File: config.mk
export PLATFORM = ihp-sg13g2
export DESIGN_NAME = alu_req_scheduler
export DESIGN_NICKNAME = d
export VERILOG_FILES = /design/src/rtl/alu_req_scheduler.sv
export SDC_FILE = /design/constraint.sdc
export NUM_CORES = 1
export LEC_CHECK = 0
export ABC_AREA = 1
export BUFFER_PORTS_ARGS = -buffer_cell sg13g2_buf_2
export CORE_ASPECT_RATIO = 2
export CORE_MARGIN = 35
export CORE_UTILIZATION = 41
export DETAILED_ROUTE_END_ITERATION = 6
export PLACE_DENSITY = 0.78
export SETUP_SLACK_MARGIN = 0.02
export SYNTH_ARGS = -nofsm -noshare
export SYNTH_HDL_FRONTEND = slang
export SYNTH_SLANG_ARGS = --single-unit
File: constraint.sdc
create_clock -name clk -period 1.2 [get_ports clk]
set_input_delay 0.24 -clock clk [delete_from_list [all_inputs] [get_ports clk]]
set_output_delay 0.24 -clock clk [all_outputs]
set_load 0.02 [all_outputs]
File: src/rtl/alu_req_scheduler.sv
// Two-requester front end for a shared multi-cycle ALU: round-robin grant, one
// operation in flight, latency chosen per command, result held until taken.
//
// state   | meaning
// S_IDLE  | waiting for a request; req_ready offered to the granted requester
// S_ISSUE | latched operands on alu_*, alu_ce pulsed, latency counter loaded
// S_WAIT  | counting down ALU latency; alu_res captured when the counter hits 1
// S_RESP  | rsp_valid held for the granted requester until its rsp_ready
module alu_req_scheduler #(
    parameter int DATA_WIDTH = 8,
    parameter int CMD_WIDTH  = 4,
    parameter int LAT_ARITH  = 1,
    parameter int LAT_MUL    = 3,
    parameter int MUL_CMD0   = 9,
    parameter int MUL_CMD1   = 10
) (
    input  logic                    clk,
    input  logic                    rst,
    input  logic [1:0]              req_valid,
    output logic [1:0]              req_ready,
    input  logic [2*DATA_WIDTH-1:0] req_opa,
    input  logic [2*DATA_WIDTH-1:0] req_opb,
    input  logic [2*CMD_WIDTH-1:0]  req_cmd,
    input  logic [1:0]              req_mode,
    input  logic [1:0]              req_cin,
    input  logic [3:0]              req_inp_valid,
    output logic                    alu_ce,
    output logic                    alu_mode,
    output logic                    alu_cin,
    output logic [DATA_WIDTH-1:0]   alu_opa,
    output logic [DATA_WIDTH-1:0]   alu_opb,
    output logic [CMD_WIDTH-1:0]    alu_cmd,
    output logic [1:0]              alu_inp_valid,
    input  logic [2*DATA_WIDTH-1:0] alu_res,
    output logic [1:0]              rsp_valid,
    input  logic [1:0]              rsp_ready,
    output logic [2*DATA_WIDTH-1:0] rsp_res
);

    localparam int LAT_MAX = (LAT_MUL > LAT_ARITH) ? LAT_MUL : LAT_ARITH;
    localparam int CNT_W   = (LAT_MAX < 2) ? 1 : $clog2(LAT_MAX + 1);

    typedef enum logic [1:0] {S_IDLE, S_ISSUE, S_WAIT, S_RESP} state_t;

    state_t                  r_state;
    logic                    r_ptr;
    logic                    r_gnt;
    logic [CNT_W-1:0]        r_cnt;
    logic [DATA_WIDTH-1:0]   r_opa;
    logic [DATA_WIDTH-1:0]   r_opb;
    logic [CMD_WIDTH-1:0]    r_cmd;
    logic                    r_mode;
    logic                    r_cin;
    logic [1:0]              r_alu_inp_valid;
    logic                    r_alu_ce;
    logic [1:0]              r_rsp_valid;
    logic [2*DATA_WIDTH-1:0] r_rsp_res;

    logic                    w_gnt_id;
    logic [1:0]              w_req_ready;
    logic                    w_accept;
    logic                    w_is_mul;
    logic                    w_rsp_take;
    logic [DATA_WIDTH-1:0]   w_sel_opa;
    logic [DATA_WIDTH-1:0]   w_sel_opb;
    logic [CMD_WIDTH-1:0]    w_sel_cmd;
    logic [1:0]              w_sel_inp_valid;

    // A lone requester wins outright; the pointer only breaks ties.
    always_comb begin
        w_gnt_id = r_ptr;
        if (req_valid == 2'b01) begin
            w_gnt_id = 1'b0;
        end else if (req_valid == 2'b10) begin
            w_gnt_id = 1'b1;
        end
        w_req_ready = 2'b00;
        // rst gating keeps req_ready low while reset is held with requests pending
        if (rst && (r_state == S_IDLE) && (req_valid != 2'b00)) begin
            w_req_ready = w_gnt_id ? 2'b10 : 2'b01;
        end
    end

    assign w_accept        = |(req_valid & w_req_ready);
    assign w_sel_opa       = w_gnt_id ? req_opa[2*DATA_WIDTH-1:DATA_WIDTH] : req_opa[DATA_WIDTH-1:0];
    assign w_sel_opb       = w_gnt_id ? req_opb[2*DATA_WIDTH-1:DATA_WIDTH] : req_opb[DATA_WIDTH-1:0];
    assign w_sel_cmd       = w_gnt_id ? req_cmd[2*CMD_WIDTH-1:CMD_WIDTH] : req_cmd[CMD_WIDTH-1:0];
    assign w_sel_inp_valid = w_gnt_id ? req_inp_valid[3:2] : req_inp_valid[1:0];
    assign w_is_mul        = r_mode && ((r_cmd == CMD_WIDTH'(MUL_CMD0)) || (r_cmd == CMD_WIDTH'(MUL_CMD1)));
    assign w_rsp_take      = r_gnt ? rsp_ready[1] : rsp_ready[0];

    always_ff @(posedge clk or negedge rst) begin
        if (!rst) begin
            r_state         <= S_IDLE;
            r_ptr           <= 1'b0;
            r_gnt           <= 1'b0;
            r_cnt           <= '0;
            r_opa           <= '0;
            r_opb           <= '0;
            r_cmd           <= '0;
            r_mode          <= 1'b0;
            r_cin           <= 1'b0;
            r_alu_inp_valid <= 2'b00;
            r_alu_ce        <= 1'b0;
            r_rsp_valid     <= 2'b00;
            r_rsp_res       <= '0;
        end else begin
            case (r_state)
                S_IDLE: begin
                    if (w_accept) begin
                        r_opa           <= w_sel_opa;
                        r_opb           <= w_sel_opb;
                        r_cmd           <= w_sel_cmd;
                        r_mode          <= w_gnt_id ? req_mode[1] : req_mode[0];
                        r_cin           <= w_gnt_id ? req_cin[1] : req_cin[0];
                        r_alu_inp_valid <= w_sel_inp_valid;
                        r_gnt           <= w_gnt_id;
                        r_ptr           <= ~w_gnt_id;
                        r_alu_ce        <= 1'b1;
                        r_state         <= S_ISSUE;
                    end
                end
                S_ISSUE: begin
                    r_alu_ce <= 1'b0;
                    r_cnt    <= w_is_mul ? CNT_W'(LAT_MUL) : CNT_W'(LAT_ARITH);
                    r_state  <= S_WAIT;
                end
                S_WAIT: begin
                    r_cnt <= r_cnt - CNT_W'(1);
                    if (r_cnt <= CNT_W'(1)) begin
                        r_rsp_res       <= alu_res;
                        r_rsp_valid     <= r_gnt ? 2'b10 : 2'b01;
                        r_alu_inp_valid <= 2'b00;
                        r_state         <= S_RESP;
                    end
                end
                S_RESP: begin
                    if (w_rsp_take) begin
                        r_rsp_valid <= 2'b00;
                        r_state     <= S_IDLE;
                    end
                end
                default: r_state <= S_IDLE;
            endcase
        end
    end

    assign req_ready     = w_req_ready;
    assign alu_ce        = r_alu_ce;
    assign alu_mode      = r_mode;
    assign alu_cin       = r_cin;
    assign alu_opa       = r_opa;
    assign alu_opb       = r_opb;
    assign alu_cmd       = r_cmd;
    assign alu_inp_valid = r_alu_inp_valid;
    assign rsp_valid     = r_rsp_valid;
    assign rsp_res       = r_rsp_res;

endmodule

Word level (Yosys, flattened, before mapping)
Index checks and enable logic that the tools add are counted.
Widths: inputs -> output; s select.
{"block": "word_totals", "regBits": 49, "wordCells": 69, "output_inout_bits": 45}
{"block": "classes", "add_sub_neg": 1, "reduce_logical": 17, "order_cmp": 1, "n_eq_ne": 10, "bitwise": 2, "muxes": 25}
{"cell": "$mux 2", "n": 11}
{"cell": "$mux 8", "n": 2}
{"cell": "$pmux 2 s2", "n": 3}
{"cell": "$reduce_bool 2->1", "n": 5}
{"cell": "$reduce_and 3->1", "n": 3}
{"cell": "$eq 4x4->1 const B", "n": 2}
{"cell": "$pmux 2 s4", "n": 1}
{"cell": "$eq 2x2->1 const B", "n": 3}
{"cell": "$mux 1", "n": 6}
{"cell": "$ne 2x2->1 const B", "n": 3}
{"cell": "$reduce_and 2->1", "n": 3}
{"cell": "$eq 2x1->1 const B", "n": 2}
{"cell": "$mux 4", "n": 1}
{"cell": "$logic_and 1x1->1", "n": 3}
{"cell": "$and 2x2->2", "n": 1}
{"cell": "$le 2x1->1 const B", "n": 1}
{"cell": "$logic_not 2->1", "n": 1}
{"cell": "$pmux 1 s2", "n": 1}
{"cell": "$reduce_or 2->1", "n": 1}
{"cell": "$sub 2x1->2 const B", "n": 1}
{"cell": "$logic_or 1x1->1", "n": 1}
{"cell": "$not 1->1", "n": 1}

Logic depth before layout (Yosys ltp)
{"block": "depth", "word_depth": 9, "mapped_depth": 8, "depth_no_buf": 8}

Worst setup path before layout
OpenSTA, ideal clock, no wires.
{"block": "synth_timing", "kind": "input to output", "startpoint": "in req_valid[1]", "endpoint": "out req_ready[1]", "t_arrival_ns": 0.709, "path_stages": 5, "path_slack_ns": 0.251, "required_time_ns": 0.960, "path_cell_list": "nand2_1 > nand2_1 > nand2b_1 > nor2_2 > buf_8"}
{"block": "synth_via", "elab_chain_len": 5, "word_cells_on_any_way": 8}
{"element": "start, declared", "line": "19", "text": "input logic [1:0] req_valid,"}
{"element": "$eq 2x2->1", "line": "74", "text": "end else if (req_valid == 2'b10) begin"}
{"element": "$mux 1", "line": "74"}
{"element": "$mux 1", "line": "72", "text": "if (req_valid == 2'b01) begin"}
{"element": "$mux 2", "line": "80", "text": "w_req_ready = w_gnt_id ? 2'b10 : 2'b01;"}
{"element": "$mux 2 *", "line": "79", "text": "if (rst && (r_state == S_IDLE) && (req_valid != 2'b00)) begin"}
{"element": "end, declared", "line": "20", "text": "output logic [1:0] req_ready,"}
Mark *: on every way between the ends. The rest lies on a longest branch, timed or not.

Final worst setup path
{"block": "layout_timing", "startpoint": "reg r_state[0]", "endpoint": "out req_ready[0]"}
{"block": "layout_via", "elab_chain_len": 4}
{"element": "start, declared", "line": "45", "text": "state_t r_state;"}
{"element": "start signal, assigned", "line": "94", "text": "r_state <= S_IDLE;"}
{"element": "start signal, assigned", "line": "120", "text": "r_state <= S_ISSUE;"}
{"element": "start signal, assigned", "line": "126", "text": "r_state <= S_WAIT;"}
{"element": "$logic_not 2->1", "line": "79"}
{"element": "$logic_and 1x1->1 (2 in a row)", "line": "79"}
{"element": "$mux 2", "line": "79"}
No other way between the ends.

==> results.py <==
metrics = {
    "global_route": {
        "grt_overflow_total": 0,
        "grtUsageTotal_pct": 5.28,
        "grt_start_max_net_pins": 9,
        "antenna_found_initial": 0,
        "grt_pass1_wl_mm": 16.1,
        "grt_pass1_vias": 2021,
    },
    "routing": {
        "wirelength_mm": 11.7,
        "drt_iter0_drc": 118,
        "first_pass_iters": 4,
        "via_per_inst": 5.11,
        "avgRoutedWirePerCell_um": 30.8,
        "antenna_left": 0,
        "drc": 0,
        "vias": 1935,
    },
    "hold_path": {
        "hold_path_class": "primary input to flip-flop",
        "hold_end": "alu_opb[3]",
        "hold_start": "req_opb[3]",
        "hold_path_depth": 3,
    },
    "run": {
        "max-cap-violations": 0,
    },
    "cells_and_area": {
        "final_core_util_pct": 57.1,
        "drive_above_1_share_pct": 43.3,
        "multi_input_area_um2": 1510,
        "fin_nets": 444,
        "regArea_um2": 2410,
        "syn_to_final_growth_pct": 33.2,
        "antenna_cells": 0,
        "fillers": 539,
    },
    "clock_network": {
        "clock_path_buffers": 2,
        "cts_tree": "built",
        "numCtsBuffers": 9,
        "clock-sinks": 49,
        "h-tree-depth": 3,
        "clk_latency_ns": 0.24,
        "cts_root_buf": "buf_4",
        "clk_pin_slew_worst_paths_ns": 0.05,
    },
    "floorplan": {
        "dieArea_um2": 29800,
        "die_h_um": 212,
        "n_tap_cell": 0,
        "start_util_pct": 42.9,
        "die_width_um": 141,
        "rows": 36,
        "coreArea_um2": 9600,
        "pin_count": 115,
    },
    "setup_path": {
        "path_class": "flip-flop to primary output",
        "required_ns": 0.96,
        "crit_arrival_ns": 0.92,
        "crit_chain": "inv_4 > nand2_2 > nand2b_2 > nor2_2 > buf_8",
        "r2r_slack_ns": 0.09,
        "critPathCaptureType": "primary output",
        "reg2reg_depth": 9,
        "slowest_delay_ns": 0.21,
        "cp-start-kind": "flip-flop",
        "crit_buf_inv": 2,
        "cp_slowest_cell": "dfrbpq_2",
        "crit_cells": 5,
        "worst-path-max-fanout": 4,
        "r2r-end": "alu_mode",
        "r2r-start": "r_state[0]",
        "cp_top_family": "simple AND/OR/NAND/NOR gates",
    },
    "timing": {
        "finalHoldViolations": 0,
        "max_freq_ghz": 0.864,
        "worst_slew_pin_slew_ns": 0.227,
        "rsz0062_at_grt": "yes",
        "fin_crit_sh_pct": 96.5,
        "drv_fanout": 0,
        "finalSetupViolCount": 0,
        "fin_crit_ns": 1.16,
        "skew_ns": 0.00520,
        "slew_headroom_pct": 91.0,
        "slew_viol_final": 0,
        "hold_ws_ns": 0.180,
    },
    "power_and_ir_drop": {
        "power_density_nw_per_um2": 1170,
        "leakagePower_nw": 290,
        "vdd_drop_max_mv": 15.5,
    },
    "synth": {
        "synth_compound_area_share_pct": 1.19,
        "syn_nets": 296,
        "synth_xor_area_share_pct": 0,
        "yosys_warnings": 1,
        "ys_ff_latch": 49,
        "seq_area_frac_synth_pct": 58.3,
        "synth-simple-area-share_pct": 28.3,
        "syn_inst": 226,
        "synthTopCellsByArea": "dfrbpq_1 58%, nand2_1 13%, nand3_1 7.3%, mux2_1 7.1%, nand2_2 5.3%",
        "yosys.cell_types.count": 20,
        "synth.cell_area_um2": 4120,
        "synth_top_area_share_pct": 58.3,
        "avgSynthCellArea_um2": 18.2,
        "synth.mux.area_fraction_pct": 7.05,
        "synth_comb_area_leader": "simple AND/OR/NAND/NOR gates",
        "yosysTopAreaCell": "dfrbpq_1",
    },
    "place": {
        "globalplace.congestion": 0.550,
        "io_buffers": 114,
        "hpwl_mm": 9.85,
    },
    "outcome": {
        "status": "finished clean",
    },
}
==> how the worst max path moves through the flow <==
| stage | start | to |
|---|---|---|
| detailed placement | rst | rsp_res[2] |
| global route | r_state[1] | req_ready[0] |
| finish | r_state[0] | req_ready[0] |
| CTS | r_state[1] | req_ready[0] |
| global placement | rst | rsp_res[1] |
| floorplan | req_valid[1] | req_ready[1] |
==> synth_stat cells (all sizes together) <==
library cell / n
nor3: 1
nand3b: 1
buf: 9
inv: 8
a21o: 1
a21oi: 2
nor2: 9
o21ai: 2
mux2: 16
nand3: 33
dfrbpq: 49
nand2: 93
nand2b: 2
==> metrics by stage <==
step | instance area (µm²) | std cells | setup TNS (ns) | worst slack, ns | power [mW]
2_1_floorplan | 4120 | 226 | 0 | 0.251 | 4.82
6_report | 5480 | 379 | 0 | 0.0423 | 6.42
3_3_place_gp | 5200 | 354 | 0 | 0.0764 | 5.70
3_5_place_dp | 5200 | 354 | 0 | 0.0495 | 5.75
5_1_grt | 5480 | 379 | -0.0528 | -0.0352 | 6.78
4_1_cts | 5410 | 372 | 0 | 0.0224 | 6.44
==> cell families after synthesis <==
kind of cell,count (synthesis)
multiplexers,16
flip-flops,49
AO/OA/AOI/OAI,5
buffers and inverters,17
AND/OR/NAND/NOR,139
==> final cells by class <==
class                      instances  area share [%]
clock buffer                       9            2.38
clock inverter                     7           0.695
inverter                           8           0.992
multi-input combinational        160            27.6
sequential                        49            43.9
timing repair buffer             146            24.5
==> routing by layer <==
metal | vias to the layer above | part of all wire [%] | track usage [%] | routed length [µm]
Metal4 | 0 | 1.3 | 0 | 146
Metal1 | 1073 | - | - | -
Metal3 | 24 | 47 | 8.63 | 5440
Metal5 | - | 0 | 0 | 0
Metal2 | 838 | 52 | 12.9 | 6090
==> flip-flops by register name (all words and copies together) (netlist names) <==
register       count
rsp_res           16
alu_opa            8
alu_opb            8
alu_cmd            4
alu_inp_valid      2
r_cnt              2
r_state            2
rsp_valid          2
alu_ce             1
alu_cin            1
alu_mode           1
r_gnt              1
r_ptr              1
==> what timing repair did <==
action	4_1_cts	5_1_grt
resized for setup	3	6
pin swaps	1	3
hold buffers	0	0
endpoints found under the setup margin	2	26
endpoints found under the hold margin	0	0
setup buffers	2	7
gates cloned	0	0
==> cells in the final DEF, fill, tap and decap left out <==
master	count
buf_1	21
buf_4	9
dfrbpq_2	3
buf_2	121
nand2b_2	1
nor3_1	1
nor2_1	7
a21o_1	1
nand3_1	33
nand2_1	71
buf_8	4
o21ai_1	2
a21oi_1	2
inv_1	13
mux2_1	16
nand2_2	22
dfrbpq_1	46
nand2b_1	1
nor2_2	2
inv_4	2
nand3b_1	1
==> tightest hold or removal path, cell delays in order <==
cell and delay [ns]:
buf_2 0.06, nand2_1 0.03, nand3_1 0.05
==> power by group <==
part           total [mW]  switching (mW)  internal, mW
clock               0.661           0.367         0.294
combinational        2.20            1.20          1.00
sequential           3.55           0.277          3.27
total                6.42            1.84          4.57
No activity file was read; power rests on OpenSTA's default activity.
